**src/rtl/dnn_ctrl.sv**
```systemverilog
// Sequencer for the 2-node dnn datapath: per-vector layer-1 pass with per-node ReLU accumulation,
// then a final pass and a result handshake. dnn_state encoding: 0 IDLE, 1 LAYER1, 2 FINAL_OUT.
module dnn_ctrl #(
    parameter int unsigned SAMPLES_PER_NODE = 4
) (
    input  logic               clk,
    input  logic               rst_n,
    input  logic               x_valid,
    output logic               x_ready,
    input  logic               x_node,
    input  logic signed [6:0]  x_in0,
    input  logic signed [6:0]  x_in1,
    input  logic signed [6:0]  x_in2,
    input  logic signed [6:0]  x_in3,
    input  logic               flush,
    output logic [1:0]         dnn_state,
    output logic signed [6:0]  x0,
    output logic signed [6:0]  x1,
    output logic signed [6:0]  x2,
    output logic signed [6:0]  x3,
    input  logic [12:0]        y4_relu,
    input  logic [12:0]        y5_relu,
    input  logic [12:0]        y6_relu,
    input  logic [12:0]        y7_relu,
    input  logic               out0_n0_ready,
    input  logic               out0_n1_ready,
    input  logic               out1_n0_ready,
    input  logic               out1_n1_ready,
    output logic signed [14:0] y4_n0_aggr,
    output logic signed [14:0] y5_n0_aggr,
    output logic signed [14:0] y6_n0_aggr,
    output logic signed [14:0] y7_n0_aggr,
    output logic signed [14:0] y4_n1_aggr,
    output logic signed [14:0] y5_n1_aggr,
    output logic signed [14:0] y6_n1_aggr,
    output logic signed [14:0] y7_n1_aggr,
    output logic               result_valid,
    input  logic               result_ready,
    output logic               busy
);

    localparam logic [1:0] DNN_IDLE      = 2'd0;
    localparam logic [1:0] DNN_LAYER1    = 2'd1;
    localparam logic [1:0] DNN_FINAL_OUT = 2'd2;

    localparam logic [2:0] S_IDLE  = 3'd0;
    localparam logic [2:0] S_L1    = 3'd1;
    localparam logic [2:0] S_CAPT  = 3'd2;
    localparam logic [2:0] S_FIN   = 3'd3;
    localparam logic [2:0] S_LATCH = 3'd4;
    localparam logic [2:0] S_DONE  = 3'd5;

    localparam logic [3:0]  SAMPLES  = 4'(SAMPLES_PER_NODE);
    localparam logic [14:0] AGGR_MAX = 15'd16383;

    // Aggregates are never negative, so the sum is done unsigned and clamped below the sign bit.
    function automatic logic [14:0] sat_add(input logic [14:0] acc, input logic [12:0] val);
        logic [15:0] sum_s;
        sum_s = {1'b0, acc} + {3'b000, val};
        if (sum_s > {1'b0, AGGR_MAX}) begin
            sat_add = AGGR_MAX;
        end else begin
            sat_add = sum_s[14:0];
        end
    endfunction

    function automatic logic [1:0] dnn_of(input logic [2:0] st);
        case (st)
            S_L1, S_CAPT: dnn_of = DNN_LAYER1;
            S_FIN:        dnn_of = DNN_FINAL_OUT;
            default:      dnn_of = DNN_IDLE;
        endcase
    endfunction

    logic [2:0]  state_r;
    logic [2:0]  state_nxt_s;
    logic        take_s;
    logic        node_r;
    logic [3:0]  cnt_r  [2];
    logic [6:0]  x_r    [4];
    logic [14:0] aggr_r [2][4];
    logic [12:0] relu_s [4];
    logic        out_all_s;

    assign relu_s[0] = y4_relu;
    assign relu_s[1] = y5_relu;
    assign relu_s[2] = y6_relu;
    assign relu_s[3] = y7_relu;
    assign out_all_s = out0_n0_ready & out0_n1_ready & out1_n0_ready & out1_n1_ready;

    assign x0 = x_r[0];
    assign x1 = x_r[1];
    assign x2 = x_r[2];
    assign x3 = x_r[3];
    assign y4_n0_aggr = aggr_r[0][0];
    assign y5_n0_aggr = aggr_r[0][1];
    assign y6_n0_aggr = aggr_r[0][2];
    assign y7_n0_aggr = aggr_r[0][3];
    assign y4_n1_aggr = aggr_r[1][0];
    assign y5_n1_aggr = aggr_r[1][1];
    assign y6_n1_aggr = aggr_r[1][2];
    assign y7_n1_aggr = aggr_r[1][3];

    // Upstream ready depends on the offered node's fill level, so it stays combinational.
    always_comb begin
        if (state_r == S_IDLE) begin
            x_ready = (cnt_r[x_node] < SAMPLES);
        end else begin
            x_ready = 1'b0;
        end
    end

    // Next-state logic; a transfer always wins over a flush or an automatic final pass.
    always_comb begin
        state_nxt_s = state_r;
        take_s      = 1'b0;
        case (state_r)
            S_IDLE: begin
                if (x_valid && x_ready) begin
                    state_nxt_s = S_L1;
                    take_s      = 1'b1;
                end else if (flush || (cnt_r[0] == SAMPLES && cnt_r[1] == SAMPLES)) begin
                    state_nxt_s = S_FIN;
                end else begin
                    state_nxt_s = S_IDLE;
                end
            end
            S_L1:    state_nxt_s = S_CAPT;
            S_CAPT:  state_nxt_s = S_IDLE;
            S_FIN:   state_nxt_s = S_LATCH;
            S_LATCH: begin
                if (out_all_s) begin
                    state_nxt_s = S_DONE;
                end else begin
                    state_nxt_s = S_LATCH;
                end
            end
            S_DONE: begin
                if (result_ready) begin
                    state_nxt_s = S_IDLE;
                end else begin
                    state_nxt_s = S_DONE;
                end
            end
            default: state_nxt_s = S_IDLE;
        endcase
    end

    // State, registered outputs, vector latch and per-node accumulation.
    always_ff @(posedge clk or negedge rst_n) begin
        if (!rst_n) begin
            state_r      <= S_IDLE;
            dnn_state    <= DNN_IDLE;
            busy         <= 1'b0;
            result_valid <= 1'b0;
            node_r       <= 1'b0;
            for (int n = 0; n < 2; n++) begin
                cnt_r[n] <= 4'd0;
                for (int k = 0; k < 4; k++) aggr_r[n][k] <= 15'd0;
            end
            for (int i = 0; i < 4; i++) x_r[i] <= 7'd0;
        end else begin
            state_r      <= state_nxt_s;
            dnn_state    <= dnn_of(state_nxt_s);
            busy         <= (state_nxt_s != S_IDLE);
            result_valid <= (state_nxt_s == S_DONE);
            if (take_s) begin
                x_r[0] <= x_in0;
                x_r[1] <= x_in1;
                x_r[2] <= x_in2;
                x_r[3] <= x_in3;
                node_r <= x_node;
            end
            if (state_r == S_CAPT) begin
                for (int k = 0; k < 4; k++) aggr_r[node_r][k] <= sat_add(aggr_r[node_r][k], relu_s[k]);
                cnt_r[node_r] <= cnt_r[node_r] + 4'd1;
            end else if (state_r == S_DONE && result_ready) begin
                for (int n = 0; n < 2; n++) begin
                    cnt_r[n] <= 4'd0;
                    for (int k = 0; k < 4; k++) aggr_r[n][k] <= 15'd0;
                end
            end
        end
    end

endmodule

```
**config.mk**
```make
export PLATFORM = asap7
export DESIGN_NAME = dnn_ctrl
export DESIGN_NICKNAME = d
export VERILOG_FILES = /design/src/rtl/dnn_ctrl.sv
export SDC_FILE = /design/constraint.sdc
export NUM_CORES = 1
export LEC_CHECK = 0
export BUFFER_PORTS_ARGS = -buffer_cell BUFx2_ASAP7_75t_R
export CAP_MARGIN = 40
export CORE_ASPECT_RATIO = 0.6
export CORE_MARGIN = 1
export CORE_UTILIZATION = 60
export CORNER = TC
export DETAILED_ROUTE_END_ITERATION = 8
export PLACE_DENSITY = 0.87
export SYNTH_ARGS = -nofsm -noshare
export SYNTH_HDL_FRONTEND = slang
export SYNTH_SLANG_ARGS = --single-unit
```
**constraint.sdc**
```tcl
# times in ps, capacitances in fF
create_clock -name clk -period 1570 [get_ports clk]
set_input_delay 235.5 -clock clk [delete_from_list [all_inputs] [get_ports clk]]
set_output_delay 235.5 -clock clk [all_outputs]
set_load 0.5 [all_outputs]
```
After elaboration in Yosys (flattened, before gate mapping)

Cells that the tools add are included.

Add/subtract/negate cells: 5
Order comparisons: 8
Equality and inequality tests: 11
Multiplexer cells: 45
Bitwise gates (word level): 5
Reductions and logical operators: 9

Operator list:

| kind                                                                    | count |
|---|---|
| 120-bit bitwise mux                                                     | 4 |
| 60-bit demux with 1-bit select                                          | 4 |
| 120-bit 2-to-1 mux                                                      | 2 |
| 60-bit 2-to-1 mux                                                       | 4 |
| 15-bit 2-to-1 mux                                                       | 9 |
| 15-bit by 13-bit adder with 16-bit output                               | 4 |
| 16-bit by 14-bit > comparator with 1-bit output (second input constant) | 4 |
| 45-bit 2-to-1 mux                                                       | 1 |
| 30-bit 2-to-1 mux                                                       | 1 |
| 4-bit 2-to-1 mux                                                        | 7 |
| 8-bit 2-to-1 mux                                                        | 2 |
| 3-bit case mux with 5 select lines                                      | 1 |
| 3-bit by 2-bit == test with 1-bit output (second input constant)        | 4 |
| 3-bit == test (second input constant)                                   | 3 |
| 8-bit bitwise mux                                                       | 1 |
| 4-bit by 3-bit == test with 1-bit output (second input constant)        | 2 |
| 3-bit by 1-bit == test with 1-bit output (second input constant)        | 2 |
| 4-bit by 1-bit adder with 4-bit output (second input constant)          | 1 |
| 4-bit demux with 1-bit select                                           | 1 |
| 2-bit greater-or-equal comparator (second input constant)               | 2 |
| 1-bit logical AND                                                       | 4 |
| 4-bit by 3-bit < comparator with 1-bit output (second input constant)   | 1 |
| 1-bit 2-to-1 mux                                                        | 4 |
| 2-bit 2-to-1 mux                                                        | 2 |
| 10 further kinds                                                        | 13 |

Flip-flop bits (word level): 164
Bits of input ports: 90
Output and inout port bits: 153
Logic and storage cells: 102

Logic depth before layout (Yosys ltp)

Gate-level depths: netlist of the first run.

Word-level depth: 13
Depth in mapped cells: 17
Mapped depth without buffers: 13

Worst setup path before layout of the first run

No wires, ideal clock.

Path kind: input to register
From: input port y5_relu[0]
To: register, netlist name y5_n1_aggr[7]
Data arrival time: 558.8 ps
Data required time: 1561.7 ps
Setup slack: 1002.9 ps
Stages: 13
Cell sequence: OA211x2 BUFx2 FAx1 INVx1 MAJx2 MAJx2 AND4x1 OR3x1 MAJx2 AND2x4 BUFx4f AOI21x1 OAI21x1

Word-level cells in the longest chain between the ends: 8

Ends and longest elaborated chain:

| item                                            | line | source |
|---|---|---|
| start, declared                                 | 22   | `input logic [12:0] y5_relu,` |
| 15-bit by 13-bit adder with 16-bit output (*)   | 59   | `sum_s = {1'b0, acc} + {3'b000, val};` |
| 16-bit by 14-bit > comparator with 1-bit output | 60   | `if (sum_s > {1'b0, AGGR_MAX}) begin` |
| 15-bit 2-to-1 mux (*)                           | 60   |  |
| 15-bit 2-to-1 mux (*)                           | 174  | `if (state_r == S_CAPT) begin` |
| 120-bit bitwise mux (*) (3 in a row)            | 175  | `for (int k = 0; k < 4; k++) aggr_r[node_r][k] <= sat_add(aggr_r[node_r][k], relu_s[k]);` |
| 120-bit 2-to-1 mux (*)                          | 174  |  |

Mark *: on every way between the ends. The rest lies on a longest branch, timed or not. The select of a mux whose other input is x is not followed.
A chain may end at the register's enable or synchronous reset.

Worst setup path after layout of the first run

From: register node_r
To: register, netlist name y6_n1_aggr[5]

Word-level cells in the longest chain between the ends: 13

Ends and longest elaborated chain:

| item                                                  | line | source |
|---|---|---|
| start, declared                                       | 78   | `logic node_r;` |
| start signal, assigned                                | 172  | `node_r <= x_node;` |
| 1-bit NOT with 2-bit output (not written as such) (*) | 175  |  |
| 60-bit 2-to-1 mux (not written as such) (3 in a row)  | 175  |  |
| 15-bit by 13-bit adder with 16-bit output             | 59   |  |
| 16-bit by 14-bit > comparator with 1-bit output       | 60   |  |
| 15-bit 2-to-1 mux                                     | 60   |  |
| 15-bit 2-to-1 mux                                     | 174  |  |
| 120-bit bitwise mux (3 in a row)                      | 175  |  |
| 120-bit bitwise mux (*)                               | 175  |  |
| 120-bit 2-to-1 mux (*)                                | 174  |  |

Marks and branches as above.

==> results.md, run 1 <==
* Register area share after synthesis at 37.09%
* Total power draw at 1.120 mW
* CTS max path bufs at 2
* Final Hold Fails at 0
* Setup ws final at 923.0 ps
* Sw Share at 42.56%
* Syn Inst Count at 1216
* Worst-margin pin slew at 237.8 ps
* Hold-fix buffers, CTS at 0
* #FFs+latches synth at 156
* Flop pwr share at 22.3%
* Slew Limit Fails at 0
* Post-DR wirelength/cell at 2.205 µm
* CTS sink cnt at 156
* Starting Density at 61.12%
* Synth cell types at 37
* Clock skew at 5.768 ps
* # diodes at 0
* # DRC at 0
* Area taken by multi-input logic gates at 86.66 µm²
* NetSw at 0.4767 mW
* Slowest-stage cell, CP: AO21x1
* Layout fillers at 1324
* Post-synth top area share at 37.09%
* Synthesized area at 159.4 µm²
* Final count of negative-setup-slack endpoints at 0
* Final GP Congestion at 0.5953
* Peak VDD IR at 2.148 mV
* Routed wire length at 3689 µm
* Max Cap Viol at 0
* Clock insertion delay at the later pin of the skew report at 86 ps
* Crit share post-route at 41.21%
* Post-place setup slack at 924.9 ps
* Crit path from: node_r$_DFFE_PN0P_
* Std-Cell Rows at 46
* WP data arrival at 708 ps
* NumNets Final at 1663
* Die width at 23.05 µm
* IO Port Bufs at 234
* Cts repair resizes at 0
* Power share of the combinational group at 68.1%
* Power Dens Cells at 5954 nW/µm²
* Post-CTS Setup Inserts at 0
* Clock root buffer: BUFx4
* Num ports at 243
* Post-placement cell count at 1641
* Share of post-route cells with drive strength above 1 at 37.07%
* CTS tree: built
* Iteration-0 DRC Markers at 259
* Crit end category: register
* Total die area at 337.1 µm²
* Core Footprint at 260.9 µm²
* Synthesized area per cell at 0.1311 µm²
* Synth top area cells: DFFASRHQNx1, OAI21x1, XNOR2x2
* Setup CP Type: register to register
* CTS clk-pin slew, worst paths at 17 ps
* Synthesis-to-finish area growth at 17.97%
* Area leader, netlist: DFFASRHQNx1
* Clock share of power at 9.6%
* Die height at 14.63 µm
* Crit start category: register
* Total number of vias at 12530
* Total grt overflow at 0
* Critical path required time at 1631 ps
* Post-layout util at 72.10%
* Finished Layout Cells at 1673
* First-pass GRT wire length at 5762 µm
* Vias in the first global route at 11600
* Setup_tns at 0 ps
* Worst Hold Launch: y6_n1_aggr[9]$_DFFE_PN0P_
* Worst R2R Start: node_r$_DFFE_PN0P_
* F_max at 1546 MHz
* Internal at 0.6432 mW
* Final HPWL DP at 2701 µm
* Leakage at 126.0 nW
* Via/cell ratio at 7.491
* TritonRoute pass-1 iters at 4
* Reg area at 59.14 µm²
* H-tree depth at 4
* Max transition margin at 25.69%
* CP max stage delay at 81 ps
* CP cell instances: BUFx3 > BUFx16f > BUFx3 > BUFx24 > NAND2x1 > OA21x2 > XNOR2x2 > NOR2x1 > AND2x2 > AO21x1 > AND4x1 > AO21x1 > NOR2x1 > OAI21x1
* Max FO, Critical Path at 41
* TritonCTS buffer count at 17
* RSZ-0062 raised after global routing: false
* Tmin final at 647.0 ps
* Largest net degree at the start of global routing at 81
* Hold WC Path Type: register to register
* Remaining antenna violation count at 0
* Syn. warnings at 1
* GRT Util Overall at 13.12%
* Status: finished, final reports clean
==> worst max-delay path: cells and delay by family (launching register included) <==
| family | cells | cell delay [ps] |
|---|---|---|
| buf+inv | 4 | 177 |
| compound gates | 4 | 160 |
| simple gates | 5 | 140 |
| flops | 1 | 74 |
| xor+xnor | 1 | 41 |
==> final cells by class <==
type | count | share of cell area, %
Tie cell | 164 | 3.814
Clock inverter | 11 | 0.9689
Clock buffer | 20 | 2.101
Inverter | 177 | 4.116
Timing Repair Buffer | 245 | 10.06
Multi-Input combinational cell | 808 | 46.07
Sequential cell | 156 | 31.44
Tap cell | 92 | 1.426
==> state kept, by name, summed over array words and instances (netlist names), 3 cells and up <==
signal / cells
y7_n0_aggr: 14
y5_n1_aggr: 14
x0: 7
y4_n0_aggr: 14
cnt_r: 8
x1: 7
y4_n1_aggr: 14
y6_n0_aggr: 14
y7_n1_aggr: 14
x2: 7
y6_n1_aggr: 14
y5_n0_aggr: 14
x3: 7
state_r: 3
==> synth_stat cells <==
library cell  number
OR2x2             28
XNOR2x1            1
NAND2x2            1
AND2x4             1
TIEHIx1            1
AO22x1             2
OR3x1            102
AND3x1            47
OR4x1              6
AND4x1             7
OA22x2             1
OA21x2            70
AO221x1            7
FAx1               4
XNOR2x2           67
BUFx6f             4
XOR2x2            23
AOI21x1            4
MAJx2             51
AND2x2            50
OA211x2           12
BUFx3              8
TIELOx1            1
OA31x2             3
AO32x1             6
NAND2x1           63
AO21x2             1
NOR2x1            62
BUFx4f             2
OAI22x1           10
INVx1            177
AND5x1             2
AO21x1            80
DFFASRHQNx1      156
OAI21x1           95
AO31x2             2
BUFx2             59
==> placed cells by master, fill, tap and decap left out, drive strengths merged, types with 47 or more instances in the layout <==
master     instances
MAJ               51
NAND2             64
OR3              102
AND3              47
DFFASRHQN        156
XNOR2             68
INV              185
AND2              51
AO21              81
BUF              265
OA21              70
OAI21             95
TIEHI            156
NOR2              62
==> metal layers <==
metal | share of wire, % | global-route usage, % | wire [µm] | up-vias
M6 | 0 | 0 | 0 | 0
M1 | - | - | - | 4519
M7 | 0 | 0 | 0 | -
M2 | 35 | 32.24 | 1290 | 6726
M3 | 45 | 24.02 | 1648 | 1097
M4 | 15 | 4.426 | 557 | 190
M5 | 5.3 | 4.103 | 194 | 0
==> power by group through the flow <==
stage / logic (mW) / registers [mW] / clock network, mW
floorplan: 0.643 / 0.242 / 0
global placement: 0.743 / 0.250 / 0
detailed placement: 0.755 / 0.251 / 0
CTS: 0.758 / 0.249 / 0.108
global route: 0.797 / 0.253 / 0.112
finish: 0.763 / 0.249 / 0.108
==> per-stage QoR <==
step,area (µm²),hold slack (ps)
detailed placement,181.9,56.84
floorplan,166.5,55.41
CTS,187.7,57.69
global placement,181.2,57.25
global route,188.1,59.74
finish,188.1,57.78
==> final timing paths <==
| path | cells past startpoint | slack [ps] | endpoint |
|---|---|---|---|
| min in group asynchronous | 1 | 176 | y7_n1_aggr[4]$_DFFE_PN0P_ |
| max | 14 | 923 | y6_n1_aggr[5]$_DFFE_PN0P_ |
| min | 1 | 58 | y6_n1_aggr[9]$_DFFE_PN0P_ |
| min reg2reg | 1 | 58 | y6_n1_aggr[9]$_DFFE_PN0P_ |
| max in group asynchronous | 2 | 1214 | y4_n0_aggr[1]$_DFFE_PN0P_ |
| max reg2reg | 14 | 923 | y6_n1_aggr[5]$_DFFE_PN0P_ |
==> cells by family (layout without fill, tap and decap cells) <==
kind of cell               after synthesis  in the layout  share of synthesized area [%]
other                                    2            164                        0.05486
DFF                                    156            156                          37.09
buffers and inverters                  250            453                          8.504
xor gates and xnor gates                91             91                          9.162
and+or+nand+nor                        369            369                          20.47
adders and majority gates               55             55                          4.709
AOI/OAI and AO/OA                      293            293                          20.01
Note: power is estimated with default switching activity, not from simulation.
==> run 2: changes to the inputs <==
--- a/config.mk
+++ b/config.mk
@@ -5,14 +5,15 @@
 export SDC_FILE = /design/constraint.sdc
 export NUM_CORES = 1
 export LEC_CHECK = 0
+export ABC_AREA = 1
 export BUFFER_PORTS_ARGS = -buffer_cell BUFx2_ASAP7_75t_R
 export CAP_MARGIN = 40
 export CORE_ASPECT_RATIO = 0.6
 export CORE_MARGIN = 1
-export CORE_UTILIZATION = 60
+export CORE_UTILIZATION = 58
 export CORNER = TC
 export DETAILED_ROUTE_END_ITERATION = 8
-export PLACE_DENSITY = 0.87
+export PLACE_DENSITY = 0.83
 export SYNTH_ARGS = -nofsm -noshare
 export SYNTH_HDL_FRONTEND = slang
 export SYNTH_SLANG_ARGS = --single-unit
==> constraint.sdc (replaced) <==
# times in ps, capacitances in fF
create_clock -name clk -period 603 [get_ports clk]
set_input_delay 90.45 -clock clk [delete_from_list [all_inputs] [get_ports clk]]
set_output_delay 90.45 -clock clk [all_outputs]
set_load 0.5 [all_outputs]
==> run 2 against run 1 <==
Effect of this change:
- register-to-register slack lost 870 ps
- design area grew 14%
- die area grew 18%
- sequential cell count is the same
- wire length grew 18%
==> results.md, run 2 <==
* CP max stage delay at 90 ps
* Critical path required time at 670 ps
* Crit share post-route at 91.44%
* Setup_tns at 0 ps
* # DRC at 0
* Final HPWL DP at 3328 µm
* First-pass GRT wire length at 6747 µm
* Status: finished, final reports clean
* Final Hold Fails at 0
* Synth top area cells: DFFASRHQNx1, NAND2x1, OAI21x1
* Register area share after synthesis at 31.95%
* Commonest non-fill, non-tap cell in the layout: INVx1
* Top FF cell, synth: DFFASRHQNx1
* Max Cap Viol at 0
* Post-DR wirelength/cell at 2.204 µm
* Share of post-route cells with drive strength above 1 at 23.00%
* Leading cell types in the layout, fill and taps excluded: INVx1, NAND2x1, BUFx2
* Num ports at 243
* CTS clk-pin slew, worst paths at 14 ps
* CTS tree: built
* Most common library cells after synthesis: INVx1, NAND2x1, DFFASRHQNx1, OAI21x1, NOR2x1
* Vias in the first global route at 13080
* Die width at 25.06 µm
* Remaining antenna violation count at 0
* Slew Limit Fails at 0
* Final GP Congestion at 0.6095
* Syn Inst Count at 1496
* Largest net degree at the start of global routing at 82
* TritonRoute pass-1 iters at 4
* Setup CP Type: register to register
* Synth cell types at 42
* Std-Cell Rows at 50
* Synthesized area at 185.1 µm²
* Peak VDD IR at 4.172 mV
* Synthesis-to-finish area growth at 15.79%
* Hold WC Path Type: primary input to async pin
* Cts repair resizes at 0
* Syn. warnings at 1
* Iteration-0 DRC Markers at 253
* TritonCTS buffer count at 17
* Power Dens Cells at 14900 nW/µm²
* Worst-margin pin slew at 238.8 ps
* IO Port Bufs at 234
* Post-synth top area share at 31.95%
* Via/cell ratio at 7.242
* R2r setup slk at 52 ps
* Layout fillers at 1623
* CTS max path bufs at 2
* Hold-fix buffers, CTS at 0
* Clock skew at 8.058 ps
* Slowest-stage cell, CP: DFFASRHQNx1
* # diodes at 0
* #FFs+latches synth at 156
* Core Footprint at 310.6 µm²
* Max FO, Critical Path at 81
* Synthesized area per cell at 0.1237 µm²
* Starting Density at 59.60%
* RSZ-0062 raised after global routing: false
* F_max at 1814 MHz
* Crit start category: register
* Total number of vias at 14300
* Final count of negative-setup-slack endpoints at 0
* GRT Util Overall at 13.43%
* Asr flop ratio synth at 100.0%
* Die height at 15.84 µm
* WP data arrival at 619 ps
* Post-CTS Setup Inserts at 0
* Area leader, netlist: DFFASRHQNx1
* Dominant cell by count in the synthesized netlist: INVx1
* Tmin final at 551.4 ps
* CTS sink cnt at 156
* Clock insertion delay at the later pin of the skew report at 82 ps
* Leakage at 139.8 nW
* Routed wire length at 4351 µm
* Max transition margin at 25.39%
* CP cell instances: BUFx10 > NAND2x1 > NAND3x1 > INVx1 > NOR2x1 > NAND2x1 > NOR2x1 > NAND2x1 > NOR2x2 > OAI21x1 > INVx1 > NOR2x1 > OAI22x1
* Clock root buffer: BUFx8
* Total die area at 396.9 µm²
* Crit end category: register
* Total power draw at 3.192 mW
* NumNets Final at 1955
* Total grt overflow at 0
* H-tree depth at 4
[run 2: cell type report]
type | instances | area (µm²) | area share (%)
tie cells | 164 | 7.173 | 3.347
multi-input cells | 968 | 105.0 | 49.02
inverters | 310 | 13.87 | 6.470
repair buffers | 244 | 18.14 | 8.463
flip-flops and latches | 156 | 59.14 | 27.59
well taps | 100 | 2.916 | 1.361
clock inverters | 13 | 2.347 | 1.095
clock buffers | 19 | 5.686 | 2.653
[run 2: cells by family after synthesis]
group,share of synthesized area [%]
xor gates and xnor gates,4.687
DFF,31.95
AOI/OAI and AO/OA,23.73
adders and majority gates,0.6538
and+or+nand+nor,27.68
other,0.04726
buffers and inverters,11.25
[run 2: metal layers]
| layer | up-vias | GRT usage (%) | wire [µm] | part of all wire [%] |
|---|---|---|---|---|
| M7 | - | 0 | 0 | 0 |
| M6 | 0 | 0 | 0 | 0 |
| M5 | 2 | 3.518 | 196 | 4.5 |
| M4 | 218 | 4.387 | 625 | 14 |
| M3 | 1111 | 24.62 | 1955 | 45 |
| M2 | 7739 | 33.69 | 1572 | 36 |
| M1 | 5226 | - | - | - |
[run 2: worst paths after layout]
kind                                            from                    endpoint  depth (start not counted)
min in group clk                            x_in3[3]           x3[3]$_DFFE_PN0P_                          3
max                               node_r$_DFFE_PN0P_   y4_n0_aggr[6]$_DFFE_PN0P_                         13
min                                            rst_n   y4_n1_aggr[7]$_DFFE_PN0P_                          1
max in group asynchronous                      rst_n  y6_n1_aggr[12]$_DFFE_PN0P_                          2
min reg2reg                y5_n0_aggr[1]$_DFFE_PN0P_   y5_n0_aggr[1]$_DFFE_PN0P_                          1
max reg2reg                       node_r$_DFFE_PN0P_   y4_n0_aggr[6]$_DFFE_PN0P_                         13
[run 2: worst max-delay path, delay by kind of cell (launching register included)]
| kind | cells | cell delay, ps |
|---|---|---|
| DFF | 1 | 90 |
| buffers and inverters | 3 | 119 |
| AOI/OAI and AO/OA | 2 | 70 |
| and+or+nand+nor | 8 | 207 |
[run 2: per-stage QoR]
stage | setup WS [ps] | area, µm² | instances | utilization [%] | hold WS, ps
6_report | 51.63 | 214.3 | 1974 | 69.01 | 21.80
5_1_grt | 57.63 | 214.3 | 1974 | 69.01 | 19.76
4_1_cts | 86.57 | 214.3 | 1974 | 69.01 | 24.05
3_5_place_dp | 96.53 | 206.3 | 1942 | 66.42 | 56.62
3_3_place_gp | 106.0 | 206.3 | 1942 | 66.42 | 56.14
2_1_floorplan | 171.8 | 192.2 | 1658 | - | 54.73
[run 2: report_power, final]
group,internal (mW),switching [mW]
Sequential,0.522,0.115
Combinational,0.840,1.34
Clock,0.215,0.158
==> run 3: changes to the inputs <==
--- a/config.mk
+++ b/config.mk
@@ -10,10 +10,10 @@
 export CAP_MARGIN = 40
 export CORE_ASPECT_RATIO = 0.6
 export CORE_MARGIN = 1
-export CORE_UTILIZATION = 58
+export CORE_UTILIZATION = 60
 export CORNER = TC
 export DETAILED_ROUTE_END_ITERATION = 8
-export PLACE_DENSITY = 0.83
+export PLACE_DENSITY = 0.85
 export SYNTH_ARGS = -nofsm -noshare
 export SYNTH_HDL_FRONTEND = slang
 export SYNTH_SLANG_ARGS = --single-unit
==> constraint.sdc (replaced) <==
# times in ps, capacitances in fF
create_clock -name clk -period 686 [get_ports clk]
set_input_delay 102.9 -clock clk [delete_from_list [all_inputs] [get_ports clk]]
set_output_delay 102.9 -clock clk [all_outputs]
set_load 0.5 [all_outputs]
==> run 3 against run 2 <==
Effect of this change:
- maximum frequency down 1.7%
- non-clock buffer count down 2
- largest power group unchanged
- clock skew increased by 0.53 ps
- global-route usage rose by 0.24 points
- combinational power is 12% lower
- final cell count down 0.15%
- wire length shrank 0.23%
- sequential power decreased by 12%
- register-to-register slack better by 74 ps
- clock power decreased by 15%
- critical path type unchanged
==> results.md, run 3 (synthesis results as in run 2) <==
* Power share of the combinational group at 68.7%
* First-pass GRT wire length at 6776 µm
* Setup_tns at 0 ps
* Max Cap Viol at 0
* Core Footprint at 305.5 µm²
* Num ports at 243
* Worst-margin pin slew at 251.1 ps
* Post-route cell area at 213.7 µm²
* Critical path required time at 734 ps
* Iteration-0 DRC Markers at 234
* Max FO, Critical Path at 58
* Peak VDD IR at 4.708 mV
* Final GP Congestion at 0.6142
* Total grt overflow at 0
* Internal at 1.389 mW
* Total number of vias at 14320
* Clock root buffer: BUFx8
* Die width at 24.67 µm
* CTS max path bufs at 2
* Post-DR wirelength/cell at 2.202 µm
* Power Dens Cells at 13090 nW/µm²
* Max transition margin at 21.53%
* Worst R2R Start: node_r$_DFFE_PN0P_
* RSZ-0062 raised after global routing: false
* Crit path from: node_r$_DFFE_PN0P_
* Final count of negative-setup-slack endpoints at 0
* Std-Cell Rows at 50
* Clock skew at 8.584 ps
* Sw Share at 50.34%
* CTS tree: built
* Die height at 15.60 µm
* Final HPWL DP at 3301 µm
* Routed wl M4 at 642 µm
* Crit start category: register
* NumNets Final at 1953
* Post-CTS Setup Inserts at 0
* CTS sink cnt at 156
* Via/cell ratio at 7.264
* Clock insertion delay at the later pin of the skew report at 81 ps
* Crit end category: register
* Crit share post-route at 81.73%
* R2r setup slk at 125 ps
* Hold WC Path Type: primary input to async pin
* Slew Limit Fails at 0
* GRT Util Overall at 13.67%
* FF-to-FF path depth at 11
* Hold-fix buffers, CTS at 0
* CTS clk-pin slew, worst paths at 14 ps
* Layout fillers at 1546
* Leakage at 139.3 nW
* Leading cell types in the layout, fill and taps excluded: INVx1, NAND2x1, BUFx2
* Flop pwr share at 20.0%
* Total die area at 385.0 µm²
* Commonest non-fill, non-tap cell in the layout: INVx1
* IO Port Bufs at 234
* Share of post-route cells with drive strength above 1 at 22.88%
* Remaining antenna violation count at 0
* NetSw at 1.408 mW
* Largest net degree at the start of global routing at 89
* Tmin final at 560.6 ps
* H-tree depth at 4
* Cts repair resizes at 0
* TritonCTS buffer count at 17
* Routed wire length at 4341 µm
* Setup CP Type: register to register
* Routed wl M3 at 1994 µm
* FF-to-FF End: y6_n1_aggr[3]$_DFFE_PN0P_
* Starting Density at 60.60%
* # DRC at 0
* Cell Area, Placed at 206.2 µm²
* # diodes at 0
* DRT M2 WL at 1521 µm
* WP data arrival at 609 ps
* Final Hold Fails at 0
* Vias in the first global route at 13170
* Clock share of power at 11.3%
* F_max at 1784 MHz
* TritonRoute pass-1 iters at 4
* Synthesis-to-finish area growth at 15.48%
* Status: finished, final reports clean
run 3: cell types whose count changed in the layout (fill, tap and decap cells not counted), sizes merged:
cell     change
INV          -3
BUF          +1
CKINVDC      -1
run 3: layer usage:
metal	vias to the layer above	global-route usage, %	share of wire (%)
M1	5221	-	-
M2	7682	33.22	35
M3	1188	26.02	46
M4	224	4.522	15
M5	2	3.502	4.2
M6	0	0	0
M7	-	0	0
run 3: power groups by stage:
stage          clock (mW)  sequential, mW  combinational, mW
2_1_floorplan           0           0.548               1.65
3_3_place_gp            0           0.560               1.88
3_5_place_dp            0           0.563               1.91
4_1_cts             0.319           0.558               1.91
5_1_grt             0.328           0.566               2.01
6_report            0.317           0.559               1.92
run 3: final cells by class:
| cell class | count | area (µm²) | area share [%] |
|---|---|---|---|
| multi-input combinational | 968 | 105.0 | 49.15 |
| sequential | 156 | 59.14 | 27.67 |
| timing repair buffer | 242 | 18.02 | 8.431 |
| inverter | 310 | 13.87 | 6.487 |
| tie | 164 | 7.173 | 3.356 |
| clock buffer | 22 | 6.007 | 2.810 |
| tap | 100 | 2.916 | 1.364 |
| clock inverter | 9 | 1.575 | 0.7367 |
run 3: worst max-delay path: stages (launching register included):
cell and delay [ps]:
DFFASRHQNx1 92, BUFx6f 70, NAND2x1 22, AO21x1 29, INVx1 19, FAx1 29
INVx1 27, AND3x4 32, NOR2x1 16, OAI21x1 104, NOR2x1 52, OAI22x1 20
run 3: worst max path at each step:
stage / to / slack (ps) / cells past startpoint
floorplan: y6_n1_aggr[13]$_DFFE_PN0P_ / 255 / 15
global placement: y6_n1_aggr[0]$_DFFE_PN0P_ / 155 / 11
detailed placement: y6_n0_aggr[3]$_DFFE_PN0P_ / 143 / 11
CTS: y6_n1_aggr[3]$_DFFE_PN0P_ / 135 / 11
global route: y6_n1_aggr[3]$_DFFE_PN0P_ / 109 / 11
finish: y6_n1_aggr[3]$_DFFE_PN0P_ / 125 / 11
run 3: through the flow:
stage	worst slack [ps]	hold slack [ps]	total power [mW]	cells	util (%)
2_1_floorplan	254.8	54.73	2.196	1658	-
3_3_place_gp	155.2	56.50	2.438	1940	67.49
3_5_place_dp	143.0	56.60	2.468	1940	67.49
4_1_cts	135.1	48.24	2.792	1971	69.98
5_1_grt	109.4	37.19	2.901	1971	69.98
6_report	125.4	35.38	2.797	1971	69.98
